==> config.mk <==
export PLATFORM = ihp-sg13g2
export DESIGN_NAME = nanov_store_tx
export DESIGN_NICKNAME = d
export VERILOG_FILES = /design/src/rtl/nanov_store_tx.sv
export SDC_FILE = /design/constraint.sdc
export NUM_CORES = 1
export LEC_CHECK = 0
export ABC_AREA = 1
export BUFFER_PORTS_ARGS = -buffer_cell sg13g2_buf_2
export CAP_MARGIN = 40
export CORE_MARGIN = 17
export CORE_UTILIZATION = 49
export DETAILED_ROUTE_END_ITERATION = 10
export GPL_TIMING_DRIVEN = 0
export PLACE_DENSITY = 0.77
export SYNTH_ARGS = -nofsm -noshare
export SYNTH_HDL_FRONTEND = slang
export SYNTH_SLANG_ARGS = --single-unit
==> constraint.sdc <==
create_clock -name i_clk -period 0.95 [get_ports i_clk]
set_input_delay 0 -clock i_clk [delete_from_list [all_inputs] [get_ports i_clk]]
set_output_delay 0 -clock i_clk [all_outputs]
set_load 0.01 [all_outputs]
==> src/rtl/nanov_store_tx.sv <==
// SPI write transmitter for nanoV store data: sends {CMD_WRITE, addr} then the
// store bytes little-endian by rotating the core's data_out buffer, then rotates it home.
module nanov_store_tx #(
    parameter logic [7:0] CMD_WRITE = 8'h02,
    parameter int         ADDR_BITS = 24
) (
    input  logic                 i_clk,
    input  logic                 i_rst,
    input  logic                 i_start,
    input  logic [ADDR_BITS-1:0] i_addr,
    input  logic [1:0]           i_size,
    input  logic [31:0]          i_data_in,
    output logic                 o_shift_data_out,
    output logic                 o_spi_cs_n,
    output logic                 o_spi_sck,
    output logic                 o_spi_mosi,
    output logic                 o_busy,
    output logic                 o_done
);

    localparam int HB = 8 + ADDR_BITS;
    localparam int CW = $clog2(2 * HB);
    localparam logic [CW-1:0] HDR_LAST  = CW'(2 * HB - 1);
    localparam logic [CW-1:0] PRE_ROT   = CW'(24);
    localparam logic [CW-1:0] BYTE_LAST = CW'(15);

    typedef enum logic [2:0] {
        S_IDLE,
        S_HDR,
        S_DATA,
        S_ALIGN,
        S_RESTORE,
        S_DONE
    } state_t;

    state_t          r_state;
    state_t          w_next;
    logic [HB-1:0]   r_hdr;
    logic [CW-1:0]   r_cnt;
    logic [4:0]      r_rot;
    logic [1:0]      r_byteIdx;
    logic [1:0]      r_lastIdx;
    logic            w_unusedData;

    assign w_unusedData = ^i_data_in[30:0];

    // r_rot tracks net rotation of the core buffer so RESTORE can bring it back to zero.
    always_ff @(posedge i_clk) begin
        if (i_rst) begin
            r_state   <= S_IDLE;
            r_hdr     <= '0;
            r_cnt     <= '0;
            r_rot     <= '0;
            r_byteIdx <= '0;
            r_lastIdx <= '0;
        end else begin
            r_state <= w_next;
            if (o_shift_data_out) begin
                r_rot <= r_rot + 5'd1;
            end
            case (r_state)
                S_IDLE: begin
                    if (i_start) begin
                        r_hdr     <= {CMD_WRITE, i_addr};
                        r_rot     <= '0;
                        r_cnt     <= '0;
                        r_byteIdx <= '0;
                        case (i_size)
                            2'b00:   r_lastIdx <= 2'd0;
                            2'b01:   r_lastIdx <= 2'd1;
                            default: r_lastIdx <= 2'd3;
                        endcase
                    end
                end
                S_HDR: begin
                    if (r_cnt[0]) begin
                        r_hdr <= {r_hdr[HB-2:0], 1'b0};
                    end
                    r_cnt <= (r_cnt == HDR_LAST) ? '0 : r_cnt + CW'(1);
                end
                S_DATA: begin
                    r_cnt <= (r_cnt == BYTE_LAST) ? '0 : r_cnt + CW'(1);
                end
                S_ALIGN: begin
                    r_cnt <= (r_cnt == BYTE_LAST) ? '0 : r_cnt + CW'(1);
                    if (r_cnt == BYTE_LAST) begin
                        r_byteIdx <= r_byteIdx + 2'd1;
                    end
                end
                default: begin
                end
            endcase
        end
    end

    // The final DATA phase1 shift lands rot on zero when r_rot==31, so RESTORE is skipped then.
    always_comb begin
        w_next           = r_state;
        o_shift_data_out = 1'b0;
        o_spi_cs_n       = 1'b1;
        o_spi_sck        = 1'b0;
        o_spi_mosi       = 1'b0;
        o_busy           = 1'b1;
        o_done           = 1'b0;
        case (r_state)
            S_IDLE: begin
                o_busy = 1'b0;
                if (i_start) begin
                    w_next = S_HDR;
                end
            end
            S_HDR: begin
                o_spi_cs_n       = 1'b0;
                o_spi_sck        = r_cnt[0];
                o_spi_mosi       = r_hdr[HB-1];
                o_shift_data_out = (r_cnt < PRE_ROT);
                if (r_cnt == HDR_LAST) begin
                    w_next = S_DATA;
                end
            end
            S_DATA: begin
                o_spi_cs_n       = 1'b0;
                o_spi_sck        = r_cnt[0];
                o_spi_mosi       = i_data_in[31];
                o_shift_data_out = r_cnt[0];
                if (r_cnt == BYTE_LAST) begin
                    if (r_byteIdx != r_lastIdx) begin
                        w_next = S_ALIGN;
                    end else if (r_rot == 5'd31) begin
                        w_next = S_DONE;
                    end else begin
                        w_next = S_RESTORE;
                    end
                end
            end
            S_ALIGN: begin
                o_spi_cs_n       = 1'b0;
                o_shift_data_out = 1'b1;
                if (r_cnt == BYTE_LAST) begin
                    w_next = S_DATA;
                end
            end
            S_RESTORE: begin
                o_shift_data_out = 1'b1;
                if (r_rot == 5'd31) begin
                    w_next = S_DONE;
                end
            end
            S_DONE: begin
                o_done = 1'b1;
                w_next = S_IDLE;
            end
            default: begin
                o_busy = 1'b0;
                w_next = S_IDLE;
            end
        endcase
    end

endmodule

==> results by group, run 1 <==
Power
  • VDD IR max: 0.00576 V
  • Overall power: between 9000 and 10,000 uW
  • Pwr Density: around 1300 mW/mm^2
  • Leak pwr: a little under 0.2 uW

Logic synthesis
  • Top cells by area, synth: dfrbpq_1 51%, a21oi_1 13%, o21ai_1 7.7%
  • Syn Inst Count: around 320
  • Compound-Gate Fraction of Synth Area: a little over a fifth
  • Largest family of logic cells by synthesized area: compound AO/OA/AOI/OAI gates
  • Register area share after synthesis: between 50% and 60%
  • Synth top area share: 51.0%
  • Simple-gate share of the synthesized area: a little under 20%
  • XOR/XNOR Fraction of Synth Area: 1.21%
  • Ys Warns: 1
  • Top cells by count, synth: 67 x a21oi_1, 50 x dfrbpq_1, 41 x o21ai_1
  • Synthesized area: just under 0.005 sq mm
  • Most common cell in the netlist: a21oi_1
  • Synth cell types: 26
  • Post-synth top area cell: dfrbpq_1
  • Ys flop type: dfrbpq_1
  • Seq cells post-synth: 50
  • Post-synthesis mux area share: 0%
  • Post-Syn Area per Cell: approximately 15 sq um

STA
  • Minimum clock period: 1250 ps
  • Slew margin rel.: between 90% and 100%
  • # setup viols final: 54
  • FMAX: 802 MHz
  • Hold Fails Final Rpt: 0
  • Worst clock skew: between 9 and 10 ps
  • Unrepaired setup endpoints after global routing: yes
  • Setup TNS Final: -8830 ps
  • Max-fanout violation count: 0
  • Final Cycle Share: 131%
  • Final setup margin: -298 ps
  • Actual slew at the worst max-slew pin: 228 ps
  • Max-slew violations: 0

Global route
  • Largest net degree at the start of global routing: 9
  • GRT busiest layer: Metal2
  • GRT Util Overall: 9.21%
  • Vias in the first global route: about 2,800
  • Metal4 Resource Use GR: 0.399%
  • Initial antenna violation count: 0
  • GRT overflow: 0
  • Metal3 Track Usage GR: between 10% and 20%
  • Global-route wire length before repair: around 18,000 um
  • Global Route Metal2 Usage: about a quarter

Clock network
  • Clock sinks: 50
  • H-tree levels: 3
  • Cts bufs inserted: 9
  • Worst-Skew Late Latency: approximately 230 ps
  • CTS tree: built
  • Max clock buf depth: 2
  • Clock transition at path regs: around 60 ps
  • Clock root buffer: buf_4

Setup path
  • Startpoint types: flip-flop
  • Crit path buf inv count: 6
  • CP Max Fanout: 8
  • Setup crit end kind: flip-flop
  • Max stage delay on crit path: approximately 200 ps
  • Critical-path top delay cell: dfrbpq_2
  • Critical Path AT: approximately 1300 ps
  • CP delay by family, top: buffers and inverters
  • Critical path data required time: just over 1000 ps
  • Crit Path Category: reg2reg
  • Critical-path cell list: buf_2 > nor2_2 > nand2_2 > inv_2 > nand2_2 > nand2_2 > buf_8 > buf_16 > buf_16 > buf_16 > o21ai_1 > a21oi_1

Detailed routing
  • DRC: 0
  • Antenna-violating nets left: 0
  • TritonRoute pass-1 iters: 5
  • Via count: 2,976
  • Drt initial violations: between 300 and 400
  • Via/cell ratio: between 6 and 7
  • Routed WL per cell: ~26 um
  • Routed wire length: between 10,000 and 15,000 um

Floorplan
  • I/O Pins: 67
  • Die footprint: 0.0177 sq mm
  • Tap Count: 0
  • Initial core utilization: 51.7%
  • Core Region: roughly 0.0093 sq mm
  • Die Ht: around 130 um
  • Die X: about 130 um
  • Rows: 25

Placement
  • DP HPWL: approximately 7000 um
  • IO Port Bufs: 35
  • Routability cong.: roughly 0.48

Outcome
  • Violated checks: setup timing
  • Status: complete, but fails checks

Finish
  • Post-layout util: 79.5%
  • Multi-input gate area: between 0.002 and 0.0025 sq mm
  • Reg area: about 0.0025 sq mm
  • Antenna Cells: 0
  • Area growth syn-to-layout: 53.8%
  • Layout fillers: roughly 360
  • Nets@finish: 548
  • Proportion of layout cells with a drive suffix above 1: 33.2%

Flow run
  • MaxCap Viol Count: 0

Worst hold path
  • HP Class: in2reg
## cell families after synthesis
kind of cell / Yosys count
xor+xnor: 4
flops: 50
buf+inv: 42
simple gates: 112
compound gates: 110
other cells: 1
## repair_timing
action | CTS | global route
gates resized for setup | 99 | 52
pin swaps | 26 | 23
setup endpoints to repair | 51 | 55
setup buffers | 87 | 13
endpoints found under the hold margin | 6 | 0
hold buffers | 4 | 0
## worst paths after layout
path | from | endpoint | slack [ps] | cells after the start
max | r_state[0] | r_hdr[25] | -300 | 12
min | i_addr[15] | r_hdr[15] | 10 | 4
max reg2reg | r_state[0] | r_hdr[25] | -300 | 12
min reg2reg | r_rot[3] | r_rot[3] | 300 | 2
## area by class of cell
| cell class | count | area share, % |
|---|---|---|
| clock buffer | 9 | 1.77 |
| inverter | 25 | 2.70 |
| timing repair buffer | 111 | 22.1 |
| tie | 50 | 4.91 |
| sequential | 50 | 33.2 |
| clock inverter | 6 | 0.442 |
| buffer | 14 | 4.93 |
| multi-input combinational | 226 | 29.9 |
## power breakdown
| group | switching (uW) | internal (uW) |
|---|---|---|
| combinational | 1960 | 2570 |
| sequential | 279 | 3710 |
| clock | 512 | 370 |
| total | 2750 | 6660 |
## registers in the layout, summed over array words and instances (netlist names)
name	cells
r_rot	5
r_byteIdx	2
r_state	3
r_lastIdx	2
r_cnt	6
r_hdr	32
## stage by stage
stage / setup slack, ps / area [sq um] / hold WS (ps) / cells
6_report: -298 / 7390 / 14.1 / 491
5_1_grt: -352 / 7390 / 9.61 / 491
4_1_cts: -219 / 6940 / 1.88 / 480
3_5_place_dp: -583 / 5600 / 185 / 419
3_3_place_gp: -248 / 5480 / 180 / 403
2_1_floorplan: 14.6 / 5160 / 52.7 / 368
## cells in the final DEF (no fill, tap or decap), types with 2 or more instances in the layout
cell type	n
nor2_2	9
buf_1	36
nor2b_1	28
inv_4	3
inv_2	10
buf_16	17
xnor2_1	3
dfrbpq_1	46
nand3_1	12
buf_2	47
nor3_1	5
nor3_2	2
nand2_1	17
buf_4	11
tiehi	50
a21oi_2	19
nor2b_2	2
nand2_2	18
buf_8	19
dlygate4sd3_1	4
nor2_1	15
dfrbpq_2	4
o21ai_1	41
a21oi_1	48
inv_1	17
## routing by layer
layer / part of all wire [%] / vias up / routed length, um
Metal5: 0 / - / 0
Metal4: 9.3 / 0 / 1190
Metal3: 36 / 205 / 4660
Metal2: 54 / 1366 / 6930
Metal1: - / 1405 / -
## tightest hold or removal path, stage by stage
cell	delay (ps)
buf_2	60
nor2b_1	70
a21oi_1	40
a21oi_1	60
(Power assumes the default switching activity.)
==> run 2: changes to the inputs <==
Settings changed: CORE_UTILIZATION 49 to 54, PLACE_DENSITY 0.77 to 0.81.
Clock period 0.95 ns to 1.2 ns, I/O delays scaled along.
==> results by group, run 2 (synthesis results as in run 1) <==
Outcome
  • Status: complete, no violations

Global route
  • Vias in the first global route: 2,496 (-12%)
  • Initial antenna violation count: 0 (unchanged)
  • Largest net degree at the start of global routing: 9 (unchanged)
  • GRT Util Overall: 7.86% (-1.4 points)
  • GRT overflow: 0 (unchanged)
  • Global-route wire length before repair: 14,500 um (-21%)

Setup path
  • Cells on worst reg2reg path: 12 (unchanged)
  • Crit Path Category: reg2reg
  • R2r setup slk: 30 ps (+330 ps)
  • Critical-path cell list: buf_1 > nor2_2 > nand2_2 > inv_1 > nand2_2 > nand2_2 > buf_8 > buf_8 > buf_8 > buf_8 > o21ai_1 > nor2_1
  • Cell count along the critical path: 12 (unchanged)
  • Critical path data required time: 1310 ps (+280 ps)
  • Setup crit end kind: flip-flop
  • Critical Path AT: 1280 ps (-50 ps)
  • FF-to-FF Start: r_state[0]
  • Reg2reg end: r_hdr[24]
  • CP Max Fanout: 8 (unchanged)
  • CP dominant cell by count: buf_8
  • Worst Setup SP: r_state[0]
  • Critical-path top delay cell: dfrbpq_2
  • Worst Setup EP: r_hdr[24]
  • Crit path buf inv count: 6 (unchanged)
  • Startpoint types: flip-flop
  • Max stage delay on crit path: 200 ps (about the same)
  • CP delay by family, top: buffers and inverters

Flow run
  • MaxCap Viol Count: 0 (unchanged)

Floorplan
  • Die footprint: 0.0165 sq mm (-6.9%)
  • Die X: 128 um (-3.5%)
  • Core Region: 0.00849 sq mm (-8.7%)
  • Die Ht: 128 um (-3.5%)
  • Rows: 24 (-4.0%)
  • Tap Count: 0 (unchanged)
  • I/O Pins: 67 (unchanged)
  • Initial core utilization: 56.6% (+4.9 points)

STA
  • Worst clock skew: 2.64 ps (-7.30 ps)
  • Unrepaired setup endpoints after global routing: yes
  • FMAX: 857 MHz (+7.0%)
  • Final setup margin: 33.8 ps (+331 ps)
  • Hold Fails Final Rpt: 0 (unchanged)
  • Final Cycle Share: 97.2% (-34 points)
  • Minimum clock period: 1170 ps (-81.3 ps)
  • # setup viols final: 0 (-100%)
  • Max-slew violations: 0 (unchanged)
  • Slew margin rel.: 90.9% (about the same)
  • Actual slew at the worst max-slew pin: 227 ps (-0.965 ps)
  • Max-fanout violation count: 0 (unchanged)

Detailed routing
  • Antenna-violating nets left: 0 (unchanged)
  • Routed wire length: 9110 um (-29%)
  • Metal3 routed WL: 3780 um (-19%)
  • TritonRoute pass-1 iters: 4 (-1)
  • DRC: 0 (unchanged)
  • Routed WL per cell: 19.4 um (-25%)
  • Via count: 2,501 (-16%)
  • Drt initial violations: 154 (-60%)
  • Via/cell ratio: 5.33 (-12%)
  • Metal4 routed WL: 155 um (-87%)
  • WL Metal2: 5170 um (-25%)

Clock network
  • H-tree levels: 3 (unchanged)
  • Cts bufs inserted: 9 (unchanged)
  • Clock transition at path regs: 50 ps (about the same)
  • Clock sinks: 50 (unchanged)
  • Max clock buf depth: 2 (unchanged)
  • CTS tree: built
  • Worst-Skew Late Latency: 230 ps (about the same)
  • Clock root buffer: buf_4

Finish
  • Layout fillers: 387 (+9.0%)
  • Max FFs per register: 32 (unchanged)
  • Multi-input gate area: 0.00204 sq mm (-7.8%)
  • Proportion of layout cells with a drive suffix above 1: 19.8% (-13 points)
  • Reg area: 0.00245 sq mm (about the same)
  • Nets@finish: 526 (-4.0%)
  • Most frequent cells in the layout: 67 x a21oi_1, 50 x tiehi, 47 x dfrbpq_1, 46 x buf_2, 41 x o21ai_1
  • Area growth syn-to-layout: 31.2%
  • Most common cell after layout, fill and taps aside: a21oi_1
  • Largest Register: r_hdr
  • Antenna Cells: 0 (unchanged)
  • Biggest regs: r_hdr x32, r_cnt x6, r_rot x5

Power
  • VDD IR max: 0.00905 V (+57%)
  • Pwr Density: 930 mW/mm^2 (-27%)
  • Overall power: 5860 uW (-38%)
  • Leak pwr: 0.176 uW (-9.2%)

Worst hold path
  • Hold Path Depth: 4 (unchanged)
  • HP Class: in2reg

Placement
  • DP HPWL: 6710 um (-3.8%)
  • Routability cong.: 0.489 (+1.2%)
  • IO Port Bufs: 35 (unchanged)
  • DP Worst Slack: -332 ps (+251 ps)
## run 2: how the worst min path moves through the flow
stage,from,to,slack (ps)
finish,i_addr[3],r_hdr[3],10
global route,i_addr[20],r_hdr[20],2
CTS,i_size[0],r_lastIdx[0],4
detailed placement,i_rst,r_hdr[0],190
global placement,i_rst,r_byteIdx[1],190
floorplan,i_rst,r_byteIdx[1],50
## run 2: repair_timing
item                                    in CTS  in global routing
gates cloned                                 0                  0
hold buffers                                 3                  4
setup buffers                               11                 20
resized for setup                           26                 17
endpoints found under the setup margin      36                 42
endpoints found under the hold margin        5                  4
pin swaps                                    1                 11
## run 2: final cells by class
cell class              count  share of cell area [%]
plain buffers              17                    3.65
clock buffers               9                    2.07
clock inverters             6                   0.518
inverters                  25                    2.36
multi-input cells         226                    32.3
flip-flops and latches     50                    38.9
tie cells                  50                    5.75
repair buffers             86                    14.4
## run 2: metrics by stage
step / instances / cell area (sq um) / util, % / setup TNS [ps] / hold slack [ps]
6_report: 469 / 6310 / 74.3 / 0 / 14.9
5_1_grt: 469 / 6310 / 74.3 / -330 / 1.71
4_1_cts: 448 / 6030 / 71.0 / -0.745 / 3.51
3_5_place_dp: 419 / 5600 / 65.9 / -8500 / 188
3_3_place_gp: 403 / 5480 / 64.5 / 0 / 186
2_1_floorplan: 368 / 5160 / - / 0 / 52.7
## run 2: where the power goes
group / switching, uW / internal (uW)
logic: 1050 / 1010
registers: 198 / 2940
clock network: 375 / 292
## run 2: metal layers
layer,track usage (%),vias to the layer above,share of wire (%)
Metal1,-,1355,-
Metal2,20.3,1111,57
Metal3,11.9,35,42
Metal4,0.260,0,1.7
Metal5,0,-,0
## run 2: worst reg2reg max path, delay by kind of cell, from the launching register on
kind / cells / stage delay, ps
buffers and inverters: 6 / 440
AOI/OAI and AO/OA: 1 / 80
and+or+nand+nor: 5 / 330
DFF: 1 / 200
